$ cat src/rtl/mul_red_pkg.sv
// mul_red_pkg: shared constants and shadow entry type for the mul_Red_0 issue scheduler
package mul_red_pkg;
  localparam logic [1:0] SEL_INTT = 2'b10;
  localparam logic MODE_K = 1'b0;
  localparam logic MODE_D = 1'b1;
  localparam int SH_TAG_W = 16;
  typedef struct packed {
    logic                valid;
    logic                mode;
    logic                id;
    logic [SH_TAG_W-1:0] tag;
  } shadow_t;
endpackage

$ cat src/rtl/mul_red_shadow_pipe.sv
// mul_red_shadow_pipe: LAT-deep shadow_t delay line (i_in -> o_last after LAT clocks, o_any = any stage valid)
module mul_red_shadow_pipe
  import mul_red_pkg::*;
#(
  parameter int LAT = 3
) (
  input  logic    clk,
  input  logic    rst,
  input  shadow_t i_in,
  output shadow_t o_last,
  output logic    o_any
);
  shadow_t r_st [LAT];
  always_ff @(posedge clk or posedge rst)
    if (rst) for (int i = 0; i < LAT; i++) r_st[i] <= '0;
    else begin
      r_st[0] <= i_in;
      for (int i = 1; i < LAT; i++) r_st[i] <= r_st[i-1];
    end
  always_comb begin
    o_any = 1'b0;
    for (int i = 0; i < LAT; i++) o_any = o_any | r_st[i].valid;
    o_last = r_st[LAT-1];
  end
endmodule

$ cat src/rtl/mul_red_sched.sv
// mul_red_sched: round-robin issue scheduler for mul_Red_0; req0/req1 valid-ready in, a_o/w_o/sel_a_o/mul_red_mode_o to unit, unit_result in, rsp_* and busy out
module mul_red_sched
  import mul_red_pkg::*;
#(
  parameter int LAT   = 3,
  parameter int TAG_W = 4
) (
  input  logic             clk,
  input  logic             rst,
  input  logic             req0_valid,
  output logic             req0_ready,
  input  logic [23:0]      req0_a,
  input  logic [23:0]      req0_w,
  input  logic [1:0]       req0_sel_a,
  input  logic [TAG_W-1:0] req0_tag,
  input  logic             req1_valid,
  output logic             req1_ready,
  input  logic [23:0]      req1_a,
  input  logic [23:0]      req1_w,
  input  logic [1:0]       req1_sel_a,
  input  logic [TAG_W-1:0] req1_tag,
  output logic [23:0]      a_o,
  output logic [23:0]      w_o,
  output logic [1:0]       sel_a_o,
  output logic             mul_red_mode_o,
  input  logic [23:0]      unit_result,
  output logic             rsp_valid,
  output logic [23:0]      rsp_data,
  output logic             rsp_id,
  output logic [TAG_W-1:0] rsp_tag,
  output logic             busy
);
  logic r_ptr, r_pend_v, r_pend_id, r_mode_hold;
  logic [23:0] r_a_pend;
  logic [TAG_W-1:0] r_pend_tag;
  shadow_t r_iss, w_last;
  logic w_elig0, w_elig1, w_gnt0, w_gnt1, w_gnt, w_intt, w_iss, w_iss_id, w_any;
  logic [23:0] w_a, w_w;
  logic [1:0] w_sel;
  logic [TAG_W-1:0] w_tag, w_iss_tag;
  // a pending INTT A owns the next a_o slot, so only INTT requests may be granted behind it
  always_comb begin
    w_elig0 = req0_valid && !(r_pend_v && req0_sel_a != SEL_INTT);
    w_elig1 = req1_valid && !(r_pend_v && req1_sel_a != SEL_INTT);
    w_gnt1 = w_elig1 && (r_ptr || !w_elig0);
    w_gnt0 = w_elig0 && !w_gnt1;
    w_gnt = w_gnt0 || w_gnt1;
    w_a = w_gnt1 ? req1_a : req0_a;
    w_w = w_gnt1 ? req1_w : req0_w;
    w_sel = w_gnt1 ? req1_sel_a : req0_sel_a;
    w_tag = w_gnt1 ? req1_tag : req0_tag;
    w_intt = w_gnt && w_sel == SEL_INTT;
    w_iss = r_pend_v || (w_gnt && !w_intt);
    w_iss_id = r_pend_v ? r_pend_id : w_gnt1;
    w_iss_tag = r_pend_v ? r_pend_tag : w_tag;
    req0_ready = w_gnt0 && !rst;
    req1_ready = w_gnt1 && !rst;
    mul_red_mode_o = w_last.valid ? w_last.mode : r_mode_hold;
    busy = r_pend_v || r_iss.valid || w_any || rsp_valid;
  end
  always_ff @(posedge clk or posedge rst)
    if (rst) begin
      r_ptr <= 1'b0;
      r_pend_v <= 1'b0;
      r_pend_id <= 1'b0;
      r_a_pend <= '0;
      r_pend_tag <= '0;
      r_iss <= '0;
      r_mode_hold <= MODE_K;
      a_o <= '0;
      w_o <= '0;
      sel_a_o <= 2'b00;
      rsp_valid <= 1'b0;
      rsp_data <= '0;
      rsp_id <= 1'b0;
      rsp_tag <= '0;
    end else begin
      r_ptr <= w_gnt ? w_gnt0 : r_ptr;
      r_pend_v <= w_intt;
      r_pend_id <= w_intt ? w_gnt1 : r_pend_id;
      r_a_pend <= w_intt ? w_a : r_a_pend;
      r_pend_tag <= w_intt ? w_tag : r_pend_tag;
      w_o <= w_gnt ? w_w : w_o;
      a_o <= w_iss ? (r_pend_v ? r_a_pend : w_a) : a_o;
      sel_a_o <= w_iss ? (r_pend_v ? SEL_INTT : w_sel) : 2'b00;
      r_iss <= w_iss ? '{1'b1, w_iss_id ? MODE_D : MODE_K, w_iss_id, SH_TAG_W'(w_iss_tag)} : '0;
      r_mode_hold <= mul_red_mode_o;
      rsp_valid <= w_last.valid;
      rsp_data <= w_last.valid ? unit_result : rsp_data;
      rsp_id <= w_last.valid ? w_last.id : rsp_id;
      rsp_tag <= w_last.valid ? TAG_W'(w_last.tag) : rsp_tag;
    end
  mul_red_shadow_pipe #(.LAT(LAT)) u_shadow (
    .clk    (clk),
    .rst    (rst),
    .i_in   (r_iss),
    .o_last (w_last),
    .o_any  (w_any)
  );
endmodule

$ cat config.mk
export PLATFORM = ihp-sg13g2
export DESIGN_NAME = mul_red_sched
export DESIGN_NICKNAME = d
export VERILOG_FILES = /design/src/rtl/mul_red_pkg.sv /design/src/rtl/mul_red_shadow_pipe.sv /design/src/rtl/mul_red_sched.sv
export SDC_FILE = /design/constraint.sdc
export NUM_CORES = 1
export LEC_CHECK = 0
export BUFFER_PORTS_ARGS = -buffer_cell sg13g2_buf_2
export CORE_AREA = 18 18 172 175
export CTS_BUF_LIST = sg13g2_buf_8
export CTS_CLUSTER_SIZE = 5
export DETAILED_ROUTE_END_ITERATION = 8
export DIE_AREA = 0 0 190 193
export PLACE_DENSITY = 0.83
export SYNTH_ARGS = -nofsm -noshare
export SYNTH_HDL_FRONTEND = slang
export SYNTH_SLANG_ARGS = --single-unit
export TNS_END_PERCENT = 50
$ cat constraint.sdc
create_clock -name clk -period 6.2 [get_ports clk]
set_input_delay 1.55 -clock clk [delete_from_list [all_inputs] [get_ports clk]]
set_output_delay 1.55 -clock clk [all_outputs]
set_load 0.01 [all_outputs]
After elaboration in Yosys (flattened, before gate mapping)
Index checks and enable logic that the tools add are counted.

storage, ports and cells
  bits of input ports = 136
  register bits after elaboration = 140
  word-level logic and storage cells = 68
  output and inout port bits = 84

cells by class
  equality and inequality tests = 3
  muxes and demuxes = 12
  bitwise operators = 2
  reductions and logical operators = 22

operators with widths
  operator                              count
  24-bit two-way mux                    3
  19-bit two-way mux                    1
  1-bit logical AND                     10
  4-bit two-way mux                     2
  1-bit logical NOT                     6
  1-bit logical OR                      6
  2-bit two-way mux                     3
  2-bit != test, second input constant  2
  1-bit two-way mux                     3
  2-bit == test, second input constant  1
  1-bit bitwise OR                      2

Logic depth before layout (Yosys ltp)
Gate-level depths: netlist of the first run.

  depth in word-level cells = 15
  gate-level depth with buffers = 10
  mapped depth without buffers = 5

Cells and area by module
From an unflattened synthesis of the first run, not the netlist that was laid out.

second synthesis, totals
  cell total of the unflattened synthesis = 588
  area total of the unflattened synthesis = 14056.2 µm²

by module, submodules not included
  module               instances  cells each  area each (µm²)
  mul_red_sched        1          510         11107.8
  mul_red_shadow_pipe  1          78          2948.4

Worst setup path before layout of the first run
OpenSTA, ideal clock, no wires.

  kind = input to output
  start = input rst
  end = output req1_ready
  stages = 2
  slack = 0.788 ns
  required time = 4.650 ns
  data arrival time = 3.862 ns
  cell sequence = inv_1 > and2_1

between the ends
  cells in the longest elaborated chain, start to end = 2

ends and longest elaborated chain
  element                             line                 text
  start: declaration                  mul_red_sched.sv:9   input logic rst,
  1-bit logical NOT (no source line)  -
  1-bit logical AND                   mul_red_sched.sv:57  req1_ready = w_gnt1 && !rst;
  end: declaration                    mul_red_sched.sv:17  output logic req1_ready,

Every way passes these cells.

Final worst setup path of the first run
  start = input req1_sel_a[1]
  end = output req1_ready

between the ends
  cells in the longest elaborated chain, start to end = 6

ends and longest elaborated chain
  element             line                 text
  start: declaration  mul_red_sched.sv:20  input logic [1:0] req1_sel_a,
  2-bit != test       mul_red_sched.sv:44  w_elig1 = req1_valid && !(r_pend_v && req1_sel_a != SEL_INTT);
  1-bit logical AND   mul_red_sched.sv:44
  1-bit logical NOT   mul_red_sched.sv:44
  1-bit logical AND   mul_red_sched.sv:44
  1-bit logical AND   mul_red_sched.sv:45  w_gnt1 = w_elig1 && (r_ptr || !w_elig0);
  1-bit logical AND   mul_red_sched.sv:57

Every way passes these cells.

==> results of run 1 <==
## report_power, final
group          total [mW]  switching (mW)  internal [mW]
Sequential           1.52          0.0671           1.45
Combinational       0.498           0.247          0.251
Clock               0.862           0.281          0.581
Total                2.88           0.595           2.28
## Yosys cell counts, drive strengths merged
cell type	n
a21o	6
a21oi	27
a221oi	25
a22oi	25
and2	29
buf	62
dfrbpq	136
inv	4
mux2	87
nand2	54
nand2b	51
nand3	25
nand3b	25
nor2	4
nor2b	29
nor3	4
nor4	1
o21ai	76
or2	2
## area by class of cell
class	instances	area [um^2]	share of cell area, %
multi-input cells	470	5280	33.2
clock inverters	8	43.5	0.274
repair buffers	318	2710	17.0
inverters	4	27.2	0.171
clock buffers	49	1160	7.28
flip-flops and latches	136	6660	42.0
## kinds of logic after synthesis
group	share of synthesized area [%]
buffers and inverters	5.41
AO/OA/AOI/OAI	13.1
flip-flops	52.8
multiplexers	12.5
AND/OR/NAND/NOR	16.2
## registers in the layout, summed over array words and instances, names as in the netlist
name and cells:
r_pend_id 1, r_mode_hold 1, rsp_valid 1, u_shadow.r_st 12
rsp_data 24, r_ptr 1, sel_a_o 2, rsp_tag 4
u_shadow.o_last 6, r_pend_tag 4, r_a_pend 24, w_o 24
r_pend_v 1, r_iss 6, rsp_id 1, a_o 24
## critical path: stages
cell            delay [ps]
sg13g2_buf_2            70
sg13g2_nor2b_2         230
sg13g2_o21ai_1         210
sg13g2_nor2b_2         120
sg13g2_and2_1          110
sg13g2_buf_2            90
## through the flow
step	hold slack [ps]	area, um^2	setup slack [ps]	total power, mW	cells
6_report	184	15900	2270	2.88	985
2_1_floorplan	184	12600	788	1.83	672
5_1_grt	177	15900	2170	2.99	985
3_5_place_dp	184	14700	2270	2.02	928
4_1_cts	183	15900	2250	2.89	985
3_3_place_gp	184	14700	2310	2.01	928
## cell usage in the layout, fill, tap and decap left out, drive strengths merged
cell	Yosys	final
a22oi	25	25
buf	62	367
mux2	87	87
dfrbpq	136	136
nor2b	29	29
or2	2	2
o21ai	76	76
nand2	54	54
a21o	6	6
nand2b	51	51
a221oi	25	25
nor4	1	1
nand3	25	25
a21oi	27	27
nand3b	25	25
nor3	4	4
inv	4	12
nor2	4	4
and2	29	29
## per-layer routing
layer | part of all wire, % | track usage (%) | up-vias
Metal2 | 48 | 23.8 | 2792
Metal5 | 0 | 0 | -
Metal1 | - | - | 3118
Metal3 | 48 | 16.9 | 151
Metal4 | 3.5 | 0.770 | 0
## path summary, 6_finish.rpt
path,end
worst max-delay path,req1_ready
max in group asynchronous,a_o[3]
min in group asynchronous,a_o[17]
worst min register to register,u_shadow.o_last[3]
worst max register to register,r_pend_tag[1]
worst min-delay path,u_shadow.o_last[3]
==> reports/summary.md, run 1 <==
- sg13g2_dfrbpq_1 — cell accounting for the most synthesized area
- 28.6 um — Avg WL per Cell
- 1115 — Total Nets Final
- 63.4% — final critical-path share of the clock period
- 190 um — die span in x
- 3 — maximum count of clock buffers along a single path
- built — CTS tree
- 17 — pin count of the biggest net entering global routing
- 52.8% — Yosys top cell area share
- 6.48 ps — maximum clock skew at final layout
- false — RSZ-0062 raised after global routing
- 0 — Hold-fix buffers, CTS
- 66.7% — end-of-flow core utilization
- 43000 um — global-route wire length before repair
- 28200 um — routed wire length
- 290 ps — clock insertion delay at the later pin of the skew report
- 2380 ps — Worst Path Arrival
- 25.7% — layout-stage area growth over the synthesis result
- finished with violations — status
- 4410 ps — Register-to-Register Setup Slack
- 6.15 — Via-to-Cell Ratio
- 20 ps — clock edge transition at the registers on the reported setup and hold paths
- sg13g2_dfrbpq_1 (53%), sg13g2_mux2_1 (12%), sg13g2_o21ai_1 (5.5%), sg13g2_nand2b_1 (3.7%), sg13g2_nand2_1 (3.1%) — top cells by area in the synthesized netlist
- 27 — number of distinct library cells after synthesis
- 343 ps — pin slew with the least headroom to its limit
- 53.0% — effective utilization at floorplan
- 10.1% — global-route total usage across every layer
- 18.8 um^2 — mean instance size in the synthesized netlist
- 0.0126 mm^2 — post-synthesis instance area
- 4650 ps — data required time at the worst endpoint
- 1095 — FILL cells
- 181 mW/mm^2 — power per unit of standard cell area
- 0.0238 mm^2 — Floorplan Core Area
- 301 — detailed router's first-iteration violation count
- 52.8% — Seq/Total Area, Yosys
- 0.0367 mm^2 — Die Area
- 3930 ps — fin crit period
- 28.2% — fraction of final layout cells sized beyond drive strength 1
- 0 — number of tap cells inserted
- req1_sel_a[1] — startpoint of the most critical setup path
- 3.66 mV — worst IR drop on VDD
- 41 — Cell Rows
- 5 — H-tree depth reported by CTS
- primary input to output port — path type of the worst setup path
- 0 — Residual DRC
- 0 ps — Fin Setup TNS
- 136 — sink count of the clock tree
- 0.578 — Final Wtd Congestion
- register to register — worst hold path class
- 13500 um — wire length the detailed router placed on Metal2
- 0 — antenna cell count
- 978 um — Metal4 layer wire length in the routed design
- 49 — number of buffers inserted during clock tree synthesis
- primary input — Startpoint Class
- 7 — number of cell instances on the worst register-to-register path
- 0 — Congestion Overflow GR
- 1 — warnings from Yosys
- 672 — Mapped Cells
- 193 um — vertical die dimension
- 0 — Hold Vio Cnt, Final
- u_shadow.r_st[22] — Worst Hold Launch
- 219 — Port Buffers
- 0 — number of antenna-violating nets in the routed design
- 0 — number of antenna violations at the first check in global routing
- 0 — PostCTS Resize Cnt
- 0 — post-CTS setup-driven buffer insertion count
- 6061 — vias
- 13700 um — Metal3 Routed Length
- 220 — IO Pins
- output port — kind of end point of the critical path
- 254 MHz — Max Clk Rate
- sg13g2_buf_8 — buffer cell driving the clock tree root
- r_pend_v — critical register-to-register path startpoint
- 0 — final setup violation count
- 4 — length of the first detailed-routing pass in iterations
- 624 nW — static power due to leakage
- 1 — number of max-fanout violations in the final report
- 136 — count of state elements after synthesis
- fanout limit — violations in the final reports
- 22300 um — post-detail-place hpwl
- 8 — largest driver fanout on the critical path
- 0 — Hold Path Depth
- 808 — net count of the mapped netlist
- 0 — number of pins exceeding their max-slew limit in the final report
- 86.3% — headroom to the max-slew limit
- 0 — reported max-cap violation count
- 6224 — vias in the first global route
Note: power is estimated with default switching activity, not from simulation.
==> inputs of run 2 (changes only) <==
Settings changed: CORE_AREA 18 18 172 175 to 18 18 180 183, DIE_AREA 0 0 190 193 to 0 0 198 201, PLACE_DENSITY 0.83 to 0.79.
Clock period 6.2 ns to 3.31 ns, I/O delays scaled along.
==> run 2 against run 1 <==
  * The flow still finishes with violations (fanout limit)
  * Utilization fell by 6.3 points
  * Combinational power rose by 86%
  * Register-to-register slack got worse by 2900 ps
  * Cell count did not move
  * Sequential share of layout area barely moved
  * Global-route usage fell by 0.76 points
  * Die area rose by 8.5%
  * Critical endpoint unchanged
==> reports/summary.md, run 2 (synthesized netlist as in run 1, its figures left out) <==
- 450 ps — pin slew with the least headroom to its limit, +106 ps
- 191 ps — tightest hold margin, +7.02 ps
- 5859 — vias, -3.3%
- register to register — worst hold path class
- 1 — number of max-fanout violations in the final report, unchanged
- 0 — PostCTS Resize Cnt, unchanged
- 0.0398 mm^2 — Die Area, +8.5%
- 1670 ps — Worst Path Arrival, -710 ps
- 25.8% — layout-stage area growth over the synthesis result, about the same
- 0 — Hold-fix buffers, CTS, unchanged
- 0 — post-CTS setup-driven buffer insertion count, unchanged
- primary input to output port — path type of the worst setup path
- 566 um — Metal4 layer wire length in the routed design, -42%
- built — CTS tree
- 1.11 mW — total net switching power, +86%
- fanout limit — violations in the final reports
- 5.95 — Via-to-Cell Ratio, -3.3%
- 7 — largest driver fanout on the critical path, -1
- 4 — length of the first detailed-routing pass in iterations, unchanged
- 219 — Port Buffers, unchanged
- 22800 um — post-detail-place hpwl, +2.1%
- 0 — Hold Vio Cnt, Final, unchanged
- 198 um — die span in x, +4.2%
- 1354 — FILL cells, +24%
- 52.9% — Sequential Power Share, about the same
- 1115 — Total Nets Final, unchanged
- sg13g2_buf_8 — buffer cell driving the clock tree root
- 4.28 mW — internal power consumption, +87%
- 0 — final setup violation count, unchanged
- 13500 um — wire length the detailed router placed on Metal2, -0.14%
- 17.2% — power share of the combinational group, about the same
- 2500 ps — fin crit period
- 0 ps — Fin Setup TNS, unchanged
- 136 — sink count of the clock tree, unchanged
- 400 MHz — Max Clk Rate
- 48.0% — effective utilization at floorplan, -5.0 points
- 9.38% — global-route total usage across every layer, -0.76 points
- 5 — H-tree depth reported by CTS, unchanged
- 300 ps — clock insertion delay at the later pin of the skew report, about the same
- 28.6 um — Avg WL per Cell, -0.10%
- 28.4% — fraction of final layout cells sized beyond drive strength 1, +0.20 points
- sg13g2_buf_2 — most frequent standard cell in the layout excluding fill and tap cells
- 771 nW — static power due to leakage, +23%
- 20 ps — clock edge transition at the registers on the reported setup and hold paths, about the same
- 82.1% — headroom to the max-slew limit, -4.2 points
- 49 — number of buffers inserted during clock tree synthesis, unchanged
- 60.4% — end-of-flow core utilization, -6.3 points
- 0 — number of pins exceeding their max-slew limit in the final report, unchanged
- 288 — detailed router's first-iteration violation count, -4.3%
- 0.0263 mm^2 — Floorplan Core Area, +10%
- primary input — Startpoint Class
- 0 — number of antenna-violating nets in the routed design, unchanged
- 0 — reported max-cap violation count, unchanged
- 43000 um — global-route wire length before repair, +0.18%
- false — RSZ-0062 raised after global routing
- 3.37 mV — worst IR drop on VDD, -7.8%
- 3 — maximum count of clock buffers along a single path, unchanged
- 0 — antenna cell count, unchanged
- sg13g2_buf_2 (220), sg13g2_dfrbpq_1 (136), sg13g2_buf_1 (98), sg13g2_mux2_1 (86), sg13g2_o21ai_1 (76) — most frequent cells in the layout
- 339 mW/mm^2 — power per unit of standard cell area, +87%
- 20.6% — switch share, -0.079 points
- 2480 ps — data required time at the worst endpoint, -2170 ps
- 201 um — vertical die dimension, +4.1%
- 0.567 — Final Wtd Congestion, -2.0%
- 6.96 ps — maximum clock skew at final layout, +0.477 ps
- 985 — Non-Filler Instances, unchanged
- finished with violations — status
- 0 — Congestion Overflow GR, unchanged
- 0 — Residual DRC, unchanged
- output port — kind of end point of the critical path
- 14100 um — Metal3 Routed Length, +2.9%
- 0 — number of antenna violations at the first check in global routing, unchanged
- 220 — IO Pins, unchanged
- 6173 — vias in the first global route, -0.82%
- 5.39 mW — total power, +87%
- 0 — number of tap cells inserted, unchanged
- 17 — pin count of the biggest net entering global routing, unchanged
- 43 — Cell Rows, +4.9%
- 29.9% — power share of the clock group, about the same
- 28100 um — routed wire length, -0.10%
- 75.5% — final critical-path share of the clock period
- 928 — Placed Cells, unchanged
run 2: stage by stage:
stage                     instance area (um^2)  setup slack, ps
final                                    15900              812
after global routing                     15900              731
after detailed placement                 14700              793
after floorplan                          12600              395
after global placement                   14700              832
after CTS                                15900              797
run 2: area by class of cell:
cell class	instances	area, um^2	area share [%]
inverter	4	29.0	0.183
clock inverter	8	43.5	0.274
clock buffer	49	1160	7.28
sequential	136	6660	42.0
multi-input combinational	470	5280	33.2
timing repair buffer	318	2710	17.1
run 2: final timing paths:
path	from	endpoint	slack (ps)	cells past startpoint
worst max-delay path	req1_sel_a[1]	req1_ready	810	6
worst min-delay path	u_shadow.r_st[38]	u_shadow.r_st[19]	190	0
worst max register to register	r_pend_v	a_o[13]	1480	9
worst min register to register	u_shadow.r_st[38]	u_shadow.r_st[19]	190	0
max in group asynchronous	rst	a_o[10]	1390	7
min in group asynchronous	rst	rsp_data[12]	800	2
run 2: worst max-delay path, stage by stage:
cell and delay [ps]:
sg13g2_buf_2 70, sg13g2_nor2b_2 200, sg13g2_o21ai_1 170, sg13g2_nor2b_2 190, sg13g2_and2_1 130, sg13g2_buf_2 80
run 2: routing by layer:
layer	part of all wire (%)	GRT usage [%]	vias up
Metal1	-	-	3110
Metal2	48	21.7	2646
Metal3	50	16.3	101
Metal4	2.0	0.193	2
Metal5	0.011	0	-
run 2: power groups by stage:
stage                     combinational, mW  sequential (mW)  clock, mW
after floorplan                       0.541             2.87          0
after global placement                0.909             2.86          0
after detailed placement              0.931             2.86          0
after CTS                             0.932             2.85       1.62
after global routing                   1.02             2.88       1.70
final                                 0.927             2.85       1.61
==> inputs of run 3 (changes only) <==
Settings changed: ABC_AREA set to 1, CORE_AREA 18 18 180 183 to 18 18 164 167, DIE_AREA 0 0 198 201 to 0 0 182 185, PLACE_DENSITY 0.79 to 0.83.
Clock period 3.31 ns to 2.32 ns, I/O delays scaled along.
==> run 3 against run 2 <==
  * The flow still finishes with violations (fanout limit)
  * Combinational power rose by 38%
  * Clock power rose by 44%
  * Die area fell by 15%
  * Clock-buffer cell count did not move
  * Setup slack got worse by 350 ps
  * Clock skew fell by 1.9 ps
  * Sequential power rose by 49%
==> reports/summary.md, run 3 <==
- 5.05 ps — maximum clock skew at final layout, -1.91 ps
- 9.38% — global-route total usage across every layer, about the same
- 0 — reported max-cap violation count, unchanged
- 0.0337 mm^2 — Die Area, -15%
- 0.563 — Final Wtd Congestion, -0.60%
- 1 — warnings from Yosys, unchanged
- 1 — number of max-fanout violations in the final report, unchanged
- 23600 um — routed wire length, -16%
- 13300 um — wire length the detailed router placed on Metal2, -1.8%
- 0.0144 mm^2 — design area, -9.4%
- 11 — number of cell instances on the worst register-to-register path, +2
- 17.3 um^2 — mean instance size in the synthesized netlist, -8.0%
- 0 — number of antenna-violating nets in the routed design, unchanged
- false — RSZ-0062 raised after global routing
- r_pend_v — critical register-to-register path startpoint
- 67.1% — end-of-flow core utilization, +6.7 points
- 136 — sink count of the clock tree, unchanged
- sg13g2_buf_8 — buffer cell driving the clock tree root
- 31.8% — fraction of final layout cells sized beyond drive strength 1, +3.4 points
- 0 — number of antenna violations at the first check in global routing, unchanged
- 0 — number of pins exceeding their max-slew limit in the final report, unchanged
- 6.84 mV — worst IR drop on VDD, +100%
- 36200 um — global-route wire length before repair, -16%
- 3 — number of buffers and inverters on the critical path, +1
- 0 — antenna cell count, unchanged
- sg13g2_dfrbpq_1 (60%), sg13g2_nand2_1 (11%), sg13g2_o21ai_1 (6.4%), sg13g2_mux2_1 (4.6%), sg13g2_inv_1 (4.0%) — top cells by area in the synthesized netlist
- 29.3% — layout-stage area growth over the synthesis result
- 0 — post-CTS setup-driven buffer insertion count, unchanged
- buf_2 -> inv_2 -> nand2_1 -> nand2_2 -> nand3_1 -> nand2_1 -> nor2b_1 -> nor3_1 -> buf_2 — cell breakdown of the critical path
- 136 — count of state elements after synthesis, unchanged
- 0 — Hold Vio Cnt, Final, unchanged
- 39 — Cell Rows, -9.3%
- 0 — final setup violation count, unchanged
- sg13g2_dfrbpq_1 — cell accounting for the most synthesized area
- 182 um — die span in x, -8.1%
- 220 — IO Pins, unchanged
- sg13g2_buf_2 (222), sg13g2_nand2_1 (174), sg13g2_dfrbpq_1 (136), sg13g2_inv_1 (88), sg13g2_o21ai_1 (79) — most frequent cells in the layout
- 9650 um — Metal3 Routed Length, -31%
- 546 mW/mm^2 — power per unit of standard cell area, +61%
- 59.9% — Yosys top cell area share, +7.1 points
- 645 um — Metal4 layer wire length in the routed design, +14%
- 150 ps — Worst path max stage delay, -50 ps
- 0.0132 mm^2 — Placed Area, -10%
- fanout limit — violations in the final reports
- built — CTS tree
- 17 — pin count of the biggest net entering global routing, unchanged
- 219 — Port Buffers, unchanged
- 1740 ps — data required time at the worst endpoint, -740 ps
- 0 — number of tap cells inserted, unchanged
- 0 — PostCTS Resize Cnt, unchanged
- primary input to output port — path type of the worst setup path
- 0 ps — Fin Setup TNS, unchanged
- 538 MHz — Max Clk Rate
- sg13g2_nand2_1 (174), sg13g2_dfrbpq_1 (136), sg13g2_inv_1 (81), sg13g2_o21ai_1 (79), sg13g2_mux2_1 (28) — most instantiated cells after synthesis
- 30 ps — clock edge transition at the registers on the reported setup and hold paths, about the same
- 546 nW — static power due to leakage, -29%
- Metal4 — uppermost layer routed
- 5 — length of the first detailed-routing pass in iterations, +1
- 1085 — Total Nets Final, -2.7%
- 0 — Hold-fix buffers, CTS, unchanged
- 51.9% — effective utilization at floorplan, +3.9 points
- 644 — Mapped Cells, -4.2%
- 24.7 um — Avg WL per Cell, -14%
- a_o[1] — RR Endpoint
- 59.9% — Seq/Total Area, Yosys, +7.1 points
- 226 ps — pin slew with the least headroom to its limit, -224 ps
- 300 ps — clock insertion delay at the later pin of the skew report, about the same
- 0.0111 mm^2 — post-synthesis instance area, -12%
- 49 — number of buffers inserted during clock tree synthesis, unchanged
- 5.35 — Via-to-Cell Ratio, -10%
- simple AND/OR/NAND/NOR gates — Top delay family on crit path
- 3 — maximum count of clock buffers along a single path, unchanged
- req0_ready — crit path capture
- 1860 ps — fin crit period
- 9 — instance count on the critical path, +3
- 0.0214 mm^2 — Floorplan Core Area, -18%
- req0_sel_a[0] — startpoint of the most critical setup path
- 5 — H-tree depth reported by CTS, unchanged
- 91.0% — headroom to the max-slew limit, +8.9 points
- 208 — detailed router's first-iteration violation count, -28%
- 0 — Residual DRC, unchanged
- 1280 ps — Worst Path Arrival, -390 ps
- 80.2% — final critical-path share of the clock period
- 18500 um — post-detail-place hpwl, -19%
- sg13g2_nand3_1 — cell with the largest stage delay on the worst path
- sg13g2_dfrbpq_1 — leading register cell type out of synthesis
- output port — kind of end point of the critical path
- 5110 — vias, -13%
- 185 um — vertical die dimension, -8.0%
- 23 — number of distinct library cells after synthesis, -15%
- sg13g2_buf_2 — most frequent standard cell in the layout excluding fill and tap cells
- register to register — worst hold path class
- 780 — net count of the mapped netlist, -3.5%
- 5226 — vias in the first global route, -15%
- finished with violations — status
- 4 — largest driver fanout on the critical path, -3
- 0 — Congestion Overflow GR, unchanged
- 590 ps — Register-to-Register Setup Slack, -890 ps
- sg13g2_nand2_1 — count leader, synth
- primary input — Startpoint Class
==> run 3: power breakdown <==
part	internal, mW	switching, mW	total, mW
logic	0.586	0.690	1.28
registers	4.06	0.206	4.26
clock network	1.55	0.769	2.32
==> run 3: worst min path at each step <==
stage / startpoint / to / slack, ps / cells after the start
finish: r_iss[16] / u_shadow.r_st[54] / 190 / 0
global route: r_iss[16] / u_shadow.r_st[54] / 190 / 0
CTS: u_shadow.r_st[41] / u_shadow.r_st[22] / 190 / 0
detailed placement: r_iss[16] / u_shadow.r_st[54] / 180 / 0
global placement: u_shadow.r_st[20] / u_shadow.o_last[1] / 180 / 0
floorplan: u_shadow.r_st[19] / u_shadow.o_last[0] / 180 / 0
==> run 3: through the flow <==
stage | total power, mW | hold WS (ps) | std cells | worst slack [ps]
floorplan | 5.02 | 184 | 644 | 345
global placement | 5.52 | 184 | 898 | 325
detailed placement | 5.57 | 184 | 898 | 215
CTS | 7.91 | 186 | 955 | 442
global route | 8.20 | 189 | 955 | 360
finish | 7.86 | 187 | 955 | 460
==> run 3: kinds of logic after synthesis <==
kind of cell / count (synthesis) / synth area share (%)
compound gates: 106 / 9.09
buf+inv: 124 / 8.53
flops: 136 / 59.9
mux: 28 / 4.57
simple gates: 250 / 17.9
==> run 3: area by class of cell <==
class | instances | area (um^2)
fillers | 1046 | 7050
flip-flops and latches | 136 | 6660
multi-input cells | 384 | 3520
repair buffers | 293 | 2540
clock buffers | 49 | 1160
inverters | 85 | 472
clock inverters | 8 | 43.5
==> run 3: metal layers <==
| metal | vias up | global-route usage (%) |
|---|---|---|
| Metal5 | - | 0 |
| Metal4 | 0 | 0.109 |
| Metal3 | 111 | 13.7 |
| Metal2 | 2214 | 25.3 |
| Metal1 | 2785 | - |
==> run 3: worst register-to-register path, stage delays in order, from the launching register on <==
cell             delay (ps)
sg13g2_dfrbpq_1         250
sg13g2_inv_2            150
sg13g2_a21o_1           130
sg13g2_nand3_1          210
sg13g2_buf_2            200
sg13g2_buf_4            110
sg13g2_buf_1            130
sg13g2_o21ai_1          180
sg13g2_nand2_1           90
sg13g2_o21ai_1           70
sg13g2_nand2_2           70
sg13g2_nand2_1           40
